### config.mk
export PLATFORM = ihp-sg13g2
export DESIGN_NAME = ti_packet_parser
export DESIGN_NICKNAME = d
export VERILOG_FILES = /design/src/rtl/ti_packet_parser.sv
export SDC_FILE = /design/constraint.sdc
export NUM_CORES = 1
export LEC_CHECK = 0
export BUFFER_PORTS_ARGS = -buffer_cell sg13g2_buf_2
export CORE_MARGIN = 20
export CORE_UTILIZATION = 40
export DETAILED_ROUTE_END_ITERATION = 10
export GPL_ROUTABILITY_DRIVEN = 0
export HOLD_SLACK_MARGIN = 0.02
export MAX_ROUTING_LAYER = Metal4
export SETUP_SLACK_MARGIN = 0.5
export SLEW_MARGIN = 0
export SYNTH_ARGS = -nofsm -noshare
export SYNTH_HDL_FRONTEND = slang
export SYNTH_SLANG_ARGS = --single-unit
### constraint.sdc
create_clock -name clk_i -period 3.3 [get_ports clk_i]
set_input_delay 0.165 -clock clk_i [delete_from_list [all_inputs] [get_ports clk_i]]
set_output_delay 0.165 -clock clk_i [all_outputs]
set_load 0.02 [all_outputs]
### src/rtl/ti_packet_parser.sv
// NoC packet parser: target, size, HEADER_SIZE service-header flits, then a payload stream.
// Optional macro TI_SERVICE_FILTER_EN drops packets whose service word is unknown and counts them.
module ti_packet_parser #(
    parameter int unsigned FLIT_SIZE   = 32,
    parameter int unsigned HEADER_SIZE = 13
) (
    input  logic                              clk_i,
    input  logic                              rst_i,
    input  logic                              rx_i,
    input  logic [FLIT_SIZE-1:0]              data_i,
    output logic                              credit_o,
    output logic                              hdr_valid_o,
    input  logic                              hdr_ack_i,
    output logic [HEADER_SIZE*FLIT_SIZE-1:0]  hdr_o,
    output logic [FLIT_SIZE-1:0]              service_o,
    output logic                              known_o,
    output logic                              payload_valid_o,
    output logic                              payload_last_o,
    output logic [FLIT_SIZE-1:0]              payload_data_o,
    input  logic                              payload_ready_i,
    output logic                              err_o
`ifdef TI_SERVICE_FILTER_EN
    ,
    output logic [15:0]                       drop_count_o
`endif
);

    localparam int unsigned IDX_W = (HEADER_SIZE > 1) ? $clog2(HEADER_SIZE) : 1;

    typedef enum logic [2:0] {
        S_IDLE,
        S_SIZE,
        S_HEADER,
        S_HDR_WAIT,
        S_PAYLOAD,
        S_DROP
    } state_t;

    state_t                                 state_q;
    logic [FLIT_SIZE-1:0]                   remaining_q;
    logic [IDX_W-1:0]                       hdr_idx_q;
    logic [HEADER_SIZE-1:0][FLIT_SIZE-1:0]  hdr_q;
    logic                                   err_q;
    logic                                   accept_c;

    function automatic logic is_known(input logic [FLIT_SIZE-1:0] w);
        case (w)
            FLIT_SIZE'(32'h00), FLIT_SIZE'(32'h01), FLIT_SIZE'(32'h10), FLIT_SIZE'(32'h26),
            FLIT_SIZE'(32'h31), FLIT_SIZE'(32'h34), FLIT_SIZE'(32'h40): return 1'b1;
            default: return 1'b0;
        endcase
    endfunction

    // Flow control and state-decoded outputs; all forced low while reset is held
    always_comb begin
        credit_o = 1'b0;
        if (!rst_i) begin
            case (state_q)
                S_HDR_WAIT: credit_o = 1'b0;
                S_PAYLOAD:  credit_o = payload_ready_i;
                default:    credit_o = 1'b1;
            endcase
        end
    end

    assign accept_c        = rx_i && credit_o;
    assign hdr_valid_o     = !rst_i && (state_q == S_HDR_WAIT);
    assign payload_valid_o = !rst_i && (state_q == S_PAYLOAD) && rx_i;
    assign payload_last_o  = !rst_i && (state_q == S_PAYLOAD) && (remaining_q == FLIT_SIZE'(1));
    assign payload_data_o  = data_i;
    assign err_o           = err_q && !rst_i;
    assign hdr_o           = hdr_q;
    assign service_o       = hdr_q[0];
    assign known_o         = is_known(service_o);

`ifdef TI_SERVICE_FILTER_EN
    logic [15:0]          drop_count_q;
    logic [FLIT_SIZE-1:0] last_svc_c;

    // Word 0 may still be on data_i when the header is a single flit
    assign last_svc_c   = (hdr_idx_q == '0) ? data_i : hdr_q[0];
    assign drop_count_o = drop_count_q;
`endif

    always_ff @(posedge clk_i) begin
        if (rst_i) begin
            state_q      <= S_IDLE;
            remaining_q  <= '0;
            hdr_idx_q    <= '0;
            hdr_q        <= '0;
            err_q        <= 1'b0;
`ifdef TI_SERVICE_FILTER_EN
            drop_count_q <= '0;
`endif
        end else begin
            err_q <= 1'b0;
            case (state_q)
                S_IDLE: begin
                    if (accept_c) state_q <= S_SIZE;
                end
                S_SIZE: begin
                    if (accept_c) begin
                        remaining_q <= data_i;
                        hdr_idx_q   <= '0;
                        if (data_i == '0) begin
                            err_q   <= 1'b1;
                            state_q <= S_IDLE;
                        end else if (data_i < FLIT_SIZE'(HEADER_SIZE)) begin
                            err_q   <= 1'b1;
                            state_q <= S_DROP;
                        end else begin
                            state_q <= S_HEADER;
                        end
                    end
                end
                S_HEADER: begin
                    if (accept_c) begin
                        hdr_q[hdr_idx_q] <= data_i;
                        remaining_q      <= remaining_q - FLIT_SIZE'(1);
                        hdr_idx_q        <= hdr_idx_q + IDX_W'(1);
                        if (hdr_idx_q == IDX_W'(HEADER_SIZE - 1)) begin
`ifdef TI_SERVICE_FILTER_EN
                            if (!is_known(last_svc_c)) begin
                                err_q   <= 1'b1;
                                state_q <= (remaining_q == FLIT_SIZE'(1)) ? S_IDLE : S_DROP;
                                if (drop_count_q != '1) drop_count_q <= drop_count_q + 16'd1;
                            end else begin
                                state_q <= S_HDR_WAIT;
                            end
`else
                            state_q <= S_HDR_WAIT;
`endif
                        end
                    end
                end
                S_HDR_WAIT: begin
                    if (hdr_ack_i) state_q <= (remaining_q != '0) ? S_PAYLOAD : S_IDLE;
                end
                S_PAYLOAD, S_DROP: begin
                    if (accept_c) begin
                        remaining_q <= remaining_q - FLIT_SIZE'(1);
                        if (remaining_q == FLIT_SIZE'(1)) state_q <= S_IDLE;
                    end
                end
                default: state_q <= S_IDLE;
            endcase
        end
    end

endmodule

# Yosys cells after proc, flatten, opt, wreduce, memory -nomap -nowiden
# Index checks and enable logic that the tools add are counted.
# Widths: inputs -> output; s select.
[totals] mem_bits_rw=0 wordCells=92 mem_count=0 romBits=0 output_inout_bits=486 latch_bits=0 regBits=456 in_bits=37
[classes] mux=25 n_addsub=2 n_mul=0 reduce_logical=22 shifts=0 bitwise=2 eq_ne=21 n_div=0 n_lt_le_gt_ge=3
[ops] operator="$bwmux 416" n=1
[ops] operator="$demux 32 s4" n=1
[ops] operator="$eq 32x6->1 const B" n=3
[ops] operator="$mux 32" n=3
[ops] operator="$eq 32x1->1 const B" n=2
[ops] operator="$logic_not 32->1" n=2
[ops] operator="$pmux 32 s2" n=1
[ops] operator="$eq 32x5->1 const B" n=1
[ops] operator="$eq 32x7->1 const B" n=1
[ops] operator="$lt 32x4->1 const B" n=1
[ops] operator="$reduce_bool 32->1" n=1
[ops] operator="$sub 32x1->32 const B" n=1
[ops] operator="$mux 3" n=10
[ops] operator="$pmux 3 s5" n=1
[ops] operator="$ne 2x2->1 const B" n=7
[ops] operator="$mux 4" n=2
[ops] operator="$pmux 4 s2" n=1
[ops] operator="$logic_and 1x1->1" n=7
[ops] operator="$reduce_and 7->1" n=1
[ops] operator="$reduce_or 7->1" n=1
[ops] operator="$eq 3x2->1 const B" n=2
[ops] operator="$eq 3x3->1 const B" n=2
[ops] operator="$reduce_and 3->1" n=2
[ops] operator="$reduce_or 3->1" n=2
[ops] operator="other kinds (14)" n=19

# Logic depth before layout (Yosys ltp)
# Gate-level depths: netlist of the first run.
[depth] depth_word=6 ltp_mapped=10 depth_no_buf=5

# Worst setup path after synthesis of the first run
# No wires, ideal clock.
[synth_path] path_kind="reg2out" from="register remaining_q[6]" to="output payload_last_o" path_stages_with_launch=8 setup_slack_ns=1.894 path_buffers=3 arrival_time_ns=1.241 required_ns=3.135 path_cell_list="dfrbpq_1 -> buf_16 -> nor4_2 -> nand4_1 -> buf_4 -> nand3b_1 -> buf_4 -> nor4_1"
[synth_via] elab_chain_len=2
[synth_lines] element="from (decl)" line="40" source="logic [FLIT_SIZE-1:0] remaining_q;"
[synth_lines] element="from (signal assigned)" line="103" source="remaining_q <= data_i;"
[synth_lines] element="from (signal assigned)" line="119" source="remaining_q <= remaining_q - FLIT_SIZE'(1);"
[synth_lines] element="from (signal assigned)" line="141" source="remaining_q <= remaining_q - FLIT_SIZE'(1);"
[synth_lines] element="$eq 32x1->1" line="69" source="assign payload_last_o = !rst_i && (state_q == S_PAYLOAD) && (remaining_q == FLIT_SIZE'(1));"
[synth_lines] element="$logic_and 1x1->1" line="69"
[synth_lines] element="to (decl)" line="18" source="output logic payload_last_o,"
# No other way between the ends.

# Final worst setup path of the first run
[layout_path] from="register state_q[1]" to="register hdr_q, in the netlist hdr_o[210]"
[layout_via] elab_chain_len=5 elab_cells_between_ends=7 cone_classes="3 x eq/ne; 2 x mux; 2 x reduce/logical"
[layout_lines] element="from (decl)" line="39" source="state_t state_q;"
[layout_lines] element="from (signal assigned)" line="137" source="if (hdr_ack_i) state_q <= (remaining_q != '0) ? S_PAYLOAD : S_IDLE;"
[layout_lines] element="$eq 3x3->1 or $eq 3x2->1 (tied branches)" line="58" source="case (state_q)"
[layout_lines] element="$pmux 1 s2" line="58"
[layout_lines] element="$mux 1" line="57" source="if (!rst_i) begin"
[layout_lines] element="$logic_and 1x1->1" line="66" source="assign accept_c = rx_i && credit_o;"
[layout_lines] element="$reduce_and 2->1 (no source line) (*)"
[layout_lines] element="to (signal, indexed assignment)" line="118" source="hdr_q[hdr_idx_q] <= data_i;"
[layout_lines] element="to (decl)" line="42" source="logic [HEADER_SIZE-1:0][FLIT_SIZE-1:0] hdr_q;"
# Mark *: on every way between the ends. The rest lies on a longest branch, timed or not.
# A chain may end at the register's enable or synchronous reset.

==> reports/results.ini, run 1 <==
[cells_and_area]
num-fill-cells = 5509
area_delta_synth_final_pct = 27.3
antenna_cells = 0
nNetsFinal = 3458
ff_latch_area_sq_mm = 0.0223
drive_gt1_frac = 0.184
instances_no_fill = 3426
final_common_cell = nand2_1
mostFrequentLayoutCells = nand2_1 (866), buf_2 (523), dfrbpq_1 (456), tiehi (456), a21oi_1 (452)
multi_input_area_sq_mm = 0.0136
utilization = 0.514

[worst_setup_path]
required_ns = 3.49
cp-end-kind = register
worstSetupPathType = reg2reg
reg2regPathDepth = 8
critical_path_arrival_ns = 2.55
cp.depth = 8
path_common_cell = buf_1
crit_family = simple AND/OR/NAND/NOR gates
cp-startpoint = state_q[1]
critical-path-max-stage-delay_ns = 0.64
cp_slowest_cell = nor4_1
crit_path_start_kind = register
path_cells = buf_1, nor2b_2, nand3_1, nor4_1, buf_2, buf_1, nand2_1, a21oi_1
cp_max_fo = 8
timing.rr.start = state_q[1]
cp_num_buf_inv = 3

[placed_design]
dp_hpwl_mm = 95.5
dpl.cell_count = 3344
port_buffers = 522

[power]
peakVddDrop_v = 0.0155
design_power_total_mw = 13.9
power_density_mw_per_mm2 = 280
leakage_nw = 3210

[yosys]
synth_mux_area_frac = 0.00464
synthDistinctLibCells = 38
synth-simple-area-share = 0.213
syn_inst = 2434
syn-cell-area_sq_mm = 0.0391
avgSynthCellArea_sq_um = 16.1
synth_comb_area_leader = simple AND/OR/NAND/NOR gates
synth-compound-area-share = 0.128
ys_seq_elements = 456
yosysSeqAreaShare = 0.571
synth_ff_type = dfrbpq_1
yosysWarnings = 1
synth_xor_area_frac = 0.000371

[drt]
ant_nets = 0
drt_iter0_markers = 1116
wire_per_inst_um = 35.1
via_count = 19246
drt-total-wl_mm = 120
drt_pass1_iterations = 5
drc = 0
viasPerCell = 5.62

[timing]
drv_slew = 0
setup_viol = 0
drv_fanout = 1
setup_tns_ns = 0
rsz0062_at_grt = false
finalHoldViolCount = 0
tightest_slew_ns = 0.705
skew_ns = 0.00756
period_share = 0.716
period_needed_ns = 2.36
maxSlewHeadroom = 0.719
fmax_ghz = 0.424

[grt]
grt_max_degree = 17
first_global_vias = 20057
grt_pass1_wl_mm = 171
antenna_found_initial = 0
grt.overflow.total = 0
track_usage = 0.169

[clock_network]
cts_setup_buffers = 0
cts_made_buffers = 74
cts_buffer_depth = 3
clk_latency_ns = 0.32
htreeDepth = 4
cts-root-buf = buf_16
cts_tree = done
clkTransAtPathRegs_ns = 0.03
clkSinkCount = 456

[worst_hold_path]
hold_depth = 3
hp-class = in2reg
worstHoldStart = data_i[17]

[floorplan]
die_w_um = 353
rows = 82
die-area_sq_mm = 0.124
core_area_sq_mm = 0.0969
die-height_um = 353
ios = 523
taps = 0
start_util = 0.404

[outcome]
status = finished, violations left
violations = fanout limit

[job]
maxCapViolCount = 0

[kinds of logic (layout without fill, tap and decap cells)]
| group | count (synthesis) | count (layout) |
|---|---|---|
| xor+xnor | 1 | 1 |
| flops | 456 | 456 |
| compound gates | 536 | 536 |
| simple gates | 1058 | 1058 |
| other cells | 1 | 456 |
| mux | 10 | 10 |
| buf+inv | 372 | 909 |
[report_power, final]
group          internal [mW]  switching, mW  total (mW)
Combinational          0.313          0.666       0.979
Sequential              7.58         0.0577        7.64
Clock                   3.56           1.75        5.32
[path summary, 6_finish.rpt]
path | end | slack (ns)
worst max-delay path | hdr_o[210] | 0.94
worst min-delay path | hdr_o[145] | 0.07
worst max register to register | hdr_o[210] | 0.94
worst min register to register | hdr_o[151] | 0.29
[worst reg2reg max path: stages (launching register included)]
cell and delay [ns]:
dfrbpq_1 0.23, buf_1 0.18, nor2b_2 0.18, nand3_1 0.28, nor4_1 0.64, buf_2 0.31
buf_1 0.22, nand2_1 0.12, a21oi_1 0.09
[cell type report]
| type | instances | area share |
|---|---|---|
| flip-flops and latches | 456 | 0.448 |
| multi-input cells | 1605 | 0.272 |
| repair buffers | 807 | 0.137 |
| clock buffers | 81 | 0.0738 |
| tie cells | 456 | 0.0664 |
| inverters | 21 | 0.00237 |
[through the flow]
step	hold WS, ns	worst slack, ns	instance area (sq um)
after floorplan	0.290	1.89	42400
final	0.0720	0.939	49800
after CTS	0.0308	1.02	49800
after detailed placement	0.287	1.01	46100
after global placement	0.281	1.09	46100
after global routing	0.0399	0.780	49800
[synthesized netlist by cell type (all sizes together) (8+ instances only)]
cell type  count  area, sq um
and3           8          102
and2          16          145
nor4          40          588
or2            8         74.4
nand4          8         87.1
a21o          13          167
nand2        866         6290
nor2b         10         98.0
o21ai         43          390
nor3          15          165
inv           21          118
nor2          36          265
a221oi        15          218
a22oi         13          141
buf          351         3120
dfrbpq       456        22300
nand2b        10         90.7
mux2          10          181
a21oi        452         4100
nand3         25          227
[routing by layer]
| metal | routed length, um | global-route usage | up-vias |
|---|---|---|---|
| Metal1 | - | - | 9753 |
| Metal2 | 51700 | 0.246 | 9041 |
| Metal3 | 65600 | 0.240 | 452 |
| Metal4 | 2900 | 0.00212 | 0 |
| Metal5 | 0 | - | - |
[timing repair]
| action | in CTS | in global routing |
|---|---|---|
| hold buffers | 1 | 0 |
| hold endpoints to repair | 1 | 0 |
| gates resized for setup | 0 | 0 |
[flip-flops by register name, indices dropped and copies added (netlist names)]
register / count
hdr_o: 384
err_q: 1
remaining_q: 32
hdr_idx_q: 4
service_o: 32
state_q: 3
Power figures use the tool's default switching activity.
==> run 2: changes to the inputs <==
==> constraint.sdc (replaced) <==
create_clock -name clk_i -period 2.2 [get_ports clk_i]
set_input_delay 0.11 -clock clk_i [delete_from_list [all_inputs] [get_ports clk_i]]
set_output_delay 0.11 -clock clk_i [all_outputs]
set_load 0.02 [all_outputs]
==> reports/results.ini, run 2 (synthesized netlist as in run 1, its figures left out) <==
[outcome]
status = finished, violations left
violations = fanout limit

[floorplan]
die-area_sq_mm = 0.124  ; unchanged
start_util = 0.404  ; unchanged
ios = 523  ; unchanged
die-height_um = 353  ; unchanged
die_w_um = 353  ; unchanged
taps = 0  ; unchanged
core_area_sq_mm = 0.0969  ; unchanged
rows = 82  ; unchanged

[cells_and_area]
area_delta_synth_final_pct = 29.1
drive_gt1_frac = 0.200  ; +0.0165
utilization = 0.522  ; +0.00738
num-fill-cells = 5485  ; -0.44%
nNetsFinal = 3515  ; +1.6%
antenna_cells = 0  ; unchanged
final_common_cell = nand2_1
instances_no_fill = 3483  ; +1.7%
mostFrequentLayoutCells = nand2_1 (863), buf_2 (557), dfrbpq_1 (456), tiehi (456), a21oi_1 (452)
largest_register_ffs = 384  ; unchanged
finalInstanceArea_sq_mm = 0.0505  ; +1.4%

[grt]
grt_pass1_wl_mm = 171  ; +0.29%
grt.overflow.total = 0  ; unchanged
grt_use_metal3 = 0.239  ; -0.00155
use_metal2 = 0.251  ; +0.00525
antenna_found_initial = 0  ; unchanged
grt_max_degree = 17  ; unchanged
track_usage = 0.170  ; +0.00141
grt_use_metal4 = 0.00343  ; +0.00131
gr-max-usage-layer = Metal2
first_global_vias = 19879  ; -0.89%

[timing]
fmax_ghz = 0.589  ; +39%
period_needed_ns = 1.70  ; -0.664 ns
setup_slack_ns = 0.502  ; -0.436 ns
skew_ns = 0.0145  ; +0.00699 ns
maxSlewHeadroom = 0.808  ; +0.0897
period_share = 0.772  ; +0.0561
drv_slew = 0  ; unchanged
whs_ns = 0.0757  ; +0.00369 ns
rsz0062_at_grt = true
setup_viol = 0  ; unchanged
drv_fanout = 1  ; unchanged
setup_tns_ns = 0  ; unchanged
finalHoldViolCount = 0  ; unchanged
tightest_slew_ns = 0.480  ; -0.225 ns

[clock_network]
clkSinkCount = 456  ; unchanged
clkTransAtPathRegs_ns = 0.02  ; about the same
cts_buffer_depth = 3  ; unchanged
cts_made_buffers = 74  ; unchanged
clk_latency_ns = 0.34  ; +0.02 ns
htreeDepth = 4  ; unchanged
cts-root-buf = buf_16
cts_tree = done

[worst_setup_path]
critical-path-max-stage-delay_ns = 0.26  ; -0.38 ns
path_common_cell = buf_1
path_cells = nand2b_1, buf_4, nor4_1, buf_1, and2_2, buf_2, buf_1, nand2_1, a21oi_1
cp-end-kind = register
critical_path_arrival_ns = 1.90  ; -0.65 ns
required_ns = 2.40  ; -1.09 ns
cp_max_fo = 8  ; unchanged
cp_slowest_cell = dfrbpq_1
worstSetupPathType = reg2reg
crit_path_start_kind = register

[power]
power_density_mw_per_mm2 = 416  ; +49%
leakage_nw = 3170  ; -1.1%
design_power_total_mw = 21.0  ; +51%
peakVddDrop_v = 0.00792  ; -49%

[drt]
routed-wl-metal4_mm = 3.96  ; +36%
via_count = 19717  ; +2.4%
drt_iter0_markers = 1169  ; +4.7%
viasPerCell = 5.66  ; +0.77%
drt-total-wl_mm = 122  ; +1.1%
ant_nets = 0  ; unchanged
drt_pass1_iterations = 4  ; -1
wl_metal2_mm = 51.7  ; about the same
wire_per_inst_um = 34.9  ; -0.56%
wl_metal3_mm = 65.9  ; +0.38%
drc = 0  ; unchanged

[placed_design]
port_buffers = 522  ; unchanged
place_ws_ns = 0.258  ; -0.755 ns
dp_hpwl_mm = 96.2  ; +0.69%
place_area_sq_mm = 0.0464  ; +0.68%
dpl.cell_count = 3372  ; +0.84%

[worst_hold_path]
hp-class = in2reg

[job]
maxCapViolCount = 0  ; unchanged

==> run 2: cell count changes in the layout (fill, tap and decap cells not counted), moves of 4 or more <==
cell    change
and2_1      -4
and2_2      +4
buf_1       +6
buf_2      +34
buf_4      +12
nor4_1      -5
nor4_2      +5
==> run 2: metal layers <==
| layer | vias up | share of wire |
|---|---|---|
| Metal1 | 9849 | - |
| Metal2 | 9287 | 0.43 |
| Metal3 | 581 | 0.54 |
| Metal4 | 0 | 0.033 |
| Metal5 | - | 0 |
==> run 2: area by class of cell <==
type / count / area [sq um] / share of cell area
Clock buffer: 81 / 3670 / 0.0727
Inverter: 21 / 118 / 0.00233
Multi-Input combinational cell: 1605 / 13700 / 0.270
Sequential cell: 456 / 22300 / 0.442
Tie cell: 456 / 3310 / 0.0655
Timing Repair Buffer: 864 / 7440 / 0.147
==> run 2: where the power goes <==
group          internal, mW  total [mW]  switching [mW]
Sequential             11.4        11.5          0.0886
Combinational         0.532        1.56            1.03
Clock                  5.34        8.00            2.65
==> run 2: final timing paths <==
| check | from | endpoint | slack (ns) | cells past startpoint |
|---|---|---|---|---|
| setup / recovery | state_q[1] | hdr_o[324] | 0.50 | 9 |
| hold / removal | data_i[16] | hdr_o[144] | 0.08 | 3 |
| setup reg to reg | state_q[1] | hdr_o[324] | 0.50 | 9 |
| hold reg to reg | hdr_o[368] | hdr_o[368] | 0.30 | 2 |
==> run 2: worst max-delay path, delay by kind of cell (launching register included) <==
kind	cells	cell delay, ns
AOI/OAI and AO/OA	1	0.09
and+or+nand+nor	4	0.59
DFF	1	0.26
buffers and inverters	4	0.64
==> run 2: timing repair <==
| item | 4_1_cts | 5_1_grt |
|---|---|---|
| pin swaps | 5 | 4 |
| setup endpoints to repair | 229 | 273 |
| cloned | 0 | 0 |
| hold buffers | 4 | 0 |
| resized for setup | 8 | 23 |
| hold endpoints to repair | 4 | 0 |
| setup buffers | 13 | 13 |
==> run 3: changes to the inputs <==
--- a/config.mk
+++ b/config.mk
@@ -5,6 +5,7 @@
 export SDC_FILE = /design/constraint.sdc
 export NUM_CORES = 1
 export LEC_CHECK = 0
+export ABC_AREA = 1
 export BUFFER_PORTS_ARGS = -buffer_cell sg13g2_buf_2
 export CORE_MARGIN = 20
 export CORE_UTILIZATION = 40
==> constraint.sdc (replaced) <==
create_clock -name clk_i -period 1.57 [get_ports clk_i]
set_input_delay 0.0785 -clock clk_i [delete_from_list [all_inputs] [get_ports clk_i]]
set_output_delay 0.0785 -clock clk_i [all_outputs]
set_load 0.02 [all_outputs]
==> reports/results.ini, run 3 <==
[drt]
viasPerCell = 5.70  ; +0.72%
wl_metal2_mm = 69.5  ; +34%
via_count = 23862  ; +21%
drt-total-wl_mm = 139  ; +14%
ant_nets = 0  ; unchanged
drt_iter0_markers = 1644  ; +41%
routed-wl-metal4_mm = 6.14  ; +55%
wire_per_inst_um = 33.2  ; -4.8%
drt_pass1_iterations = 5  ; +1
wl_metal3_mm = 63.3  ; -3.9%
drc = 0  ; unchanged

[timing]
fmax_ghz = 0.620  ; +5.3%
skew_ns = 0.0340  ; +0.0194 ns
rsz0062_at_grt = true
period_share = 1.03  ; +0.255
finalHoldViolCount = 0  ; unchanged
setup_viol = 18  ; +18
maxSlewHeadroom = 0.786  ; -0.0222
tightest_slew_ns = 0.536  ; +0.0557 ns
drv_slew = 0  ; unchanged
drv_fanout = 1  ; unchanged
whs_ns = 0.122  ; +0.0465 ns
setup_slack_ns = -0.0419  ; -0.544 ns
period_needed_ns = 1.61  ; -0.0857 ns

[grt]
grt_max_degree = 17  ; unchanged
grt.overflow.total = 0  ; unchanged
track_usage = 0.173  ; +0.00214
first_global_vias = 22956  ; +15%
antenna_found_initial = 0  ; unchanged
grt_pass1_wl_mm = 190  ; +11%

[placed_design]
dp_hpwl_mm = 104  ; +8.0%
place_area_sq_mm = 0.0518  ; +11%
port_buffers = 522  ; unchanged

[yosys]
synth_area_leaders = dfrbpq_1 (51%), nor2_1 (7.3%), nand2_1 (7.1%)
synth-simple-area-share = 0.306  ; +0.0930
ys_seq_elements = 456  ; unchanged
synth_top_area_cell = dfrbpq_1
syn_inst = 2795  ; +15%
yosysSeqAreaShare = 0.513  ; -0.0576
synthDistinctLibCells = 35  ; -7.9%
synth_top_area_frac = 0.513  ; -0.0576
synth_ff_type = dfrbpq_1
synth-compound-area-share = 0.0674  ; -0.0607
synth_mux_area_frac = 0  ; -0.00464
ys_top_cells_by_count = dfrbpq_1 (456), nor2_1 (439), nand2_1 (427), nand4_1 (268), buf_1 (217)
synth_xor_area_frac = 0.00100  ; +0.000629
avgSynthCellArea_sq_um = 15.6  ; -3.1%
synth_comb_area_leader = simple AND/OR/NAND/NOR gates
yosysMostFrequentCell = dfrbpq_1
yosysWarnings = 1  ; unchanged
syn-cell-area_sq_mm = 0.0435  ; +11%

[worst_setup_path]
critical_path_arrival_ns = 1.84  ; -0.06 ns
required_ns = 1.80  ; -0.60 ns
path_cells = inv_4, nand2_2, nor2_2, nor3_2, nand2_2, buf_1, buf_2, nor4_2, buf_8, buf_8, buf_8, buf_16, buf_16, buf_16, nand3_1, nand2_1, nor2_1
cp-end-kind = register
cp_slowest_cell = dfrbpq_2
crit_family = buffers and inverters
critical-path-max-stage-delay_ns = 0.21  ; -0.05 ns
reg2reg_to = hdr_o[181]
timing.rr.start = state_q[2]
reg2regPathDepth = 17  ; +8
crit_path_start_kind = register
cp_max_fo = 6  ; -2
worstSetupPathType = reg2reg
cp_num_buf_inv = 9  ; +5
r2r_slack_ns = -0.04  ; -0.54 ns

[worst_hold_path]
whs_endpoint = remaining_q[24]
worstHoldStart = data_i[24]
hold_depth = 5  ; +2
hp-class = in2reg

[floorplan]
core_area_sq_mm = 0.107  ; +11%
rows = 86  ; +4.9%
taps = 0  ; unchanged
start_util = 0.407  ; +0.00258
die-area_sq_mm = 0.137  ; +9.9%
die_w_um = 370  ; +4.8%
ios = 523  ; unchanged
die-height_um = 370  ; +4.8%

[clock_network]
clk_latency_ns = 0.35  ; about the same
clkTransAtPathRegs_ns = 0.03  ; about the same
cts_made_buffers = 74  ; unchanged
cts_buffer_depth = 3  ; unchanged
cts_tree = done
clkSinkCount = 456  ; unchanged
htreeDepth = 4  ; unchanged
cts-root-buf = buf_16

[cells_and_area]
drive_gt1_frac = 0.332  ; +0.131
ff_latch_area_sq_mm = 0.0224  ; +0.23%
finalInstanceArea_sq_mm = 0.0639  ; +27%
antenna_cells = 0  ; unchanged
mostFrequentLayoutCells = buf_2 (578), tiehi (456), dfrbpq_1 (428)
largest_register_ffs = 384  ; unchanged
utilization = 0.597  ; +0.0756
area_delta_synth_final_pct = 46.9
multi_input_area_sq_mm = 0.0177  ; +29%
num-fill-cells = 5490  ; +0.091%
final_common_cell = buf_2
nNetsFinal = 4217  ; +20%

[power]
peakVddDrop_v = 0.0316  ; +300%
netSwitchingFraction = 0.195  ; +0.0161
clock_power_share = 0.367  ; -0.014
power_frac_seq = 0.522  ; -0.023
leakage_nw = 3270  ; +3.1%
power_density_mw_per_mm2 = 482  ; +16%
power.internal_mw = 24.8  ; +44%
design_power_total_mw = 30.8  ; +47%
p_switching_mw = 6.02  ; +60%
combPwrFrac = 0.111  ; +0.037

[outcome]
status = finished, violations left
violations = fanout limit, setup timing

[job]
maxCapViolCount = 0  ; unchanged

-- run 3: cell count changes after synthesis, moves of 16 or more --
cell / delta
a21oi_1: -242
buf_2: -75
buf_8: +69
inv_1: +74
nand2_1: -439
nand2_2: +16
nand3_1: +101
nand4_1: +260
nor2_1: +404
nor2_2: +99
nor2b_1: +128
nor4_1: -17
o21ai_1: +56
-- run 3: timing repair --
action | in CTS | in global routing
setup endpoints to repair | 461 | 462
hold buffers | 32 | 1
pin swaps | 143 | 205
resized for setup | 360 | 496
endpoints found under the hold margin | 35 | 1
setup buffers | 83 | 83
-- run 3: how the worst max path moves through the flow --
stage | from | endpoint | slack [ns] | cells after the start
6_report | state_q[2] | hdr_o[181] | -0.04 | 17
5_1_grt | state_q[2] | hdr_o[151] | -0.16 | 16
4_1_cts | remaining_q[25] | payload_last_o | 0.08 | 7
3_5_place_dp | state_q[1] | hdr_o[38] | -0.005 | 13
3_3_place_gp | state_q[1] | hdr_o[38] | 0.06 | 13
2_1_floorplan | state_q[0] | service_o[23] | 0.20 | 14
-- run 3: worst reg2reg max path: stages (launching register included) --
cell      delay, ns
dfrbpq_2       0.21
inv_4          0.04
nand2_2        0.03
nor2_2         0.05
nor3_2         0.12
nand2_2        0.09
buf_1          0.09
buf_2          0.07
nor4_2         0.11
buf_8          0.13
buf_8          0.08
buf_8          0.07
buf_16         0.08
buf_16         0.07
buf_16         0.06
nand3_1        0.08
nand2_1        0.07
nor2_1         0.04
-- run 3: power groups by stage --
stage	sequential [mW]	clock (mW)	combinational [mW]
2_1_floorplan	16.2	0	1.84
3_3_place_gp	16.2	0	2.54
3_5_place_dp	16.2	0	2.55
4_1_cts	16.1	11.3	2.98
5_1_grt	16.1	11.8	3.68
6_report	16.1	11.3	3.42
-- run 3: cell type report --
cell class,count,share of cell area
Timing Repair Buffer,1212,0.254
Inverter,103,0.00976
Clock buffer,81,0.0575
Sequential cell,456,0.350
Tie cell,456,0.0518
Multi-Input combinational cell,1877,0.276
-- run 3: metal layers --
layer | global-route usage | share of wire
Metal5 | - | 0
Metal4 | 0.00464 | 0.044
Metal3 | 0.209 | 0.46
Metal2 | 0.294 | 0.50
-- run 3: logic make-up (layout without fill, tap and decap cells) --
kind of cell,Yosys count,after routing
buffers and inverters,461,1396
and+or+nand+nor,1555,1555
AOI/OAI and AO/OA,319,319
xor gates and xnor gates,3,3
other,1,456
DFF,456,456
-- run 3: through the flow --
stage                     setup TNS [ns]  std cells  setup WS, ns
after detailed placement        -0.00664       3905      -0.00540
after global placement                 0       3905        0.0596
after CTS                              0       4101        0.0792
after floorplan                        0       3250         0.203
after global routing              -26.66       4185        -0.158
final                             -0.291       4185       -0.0419
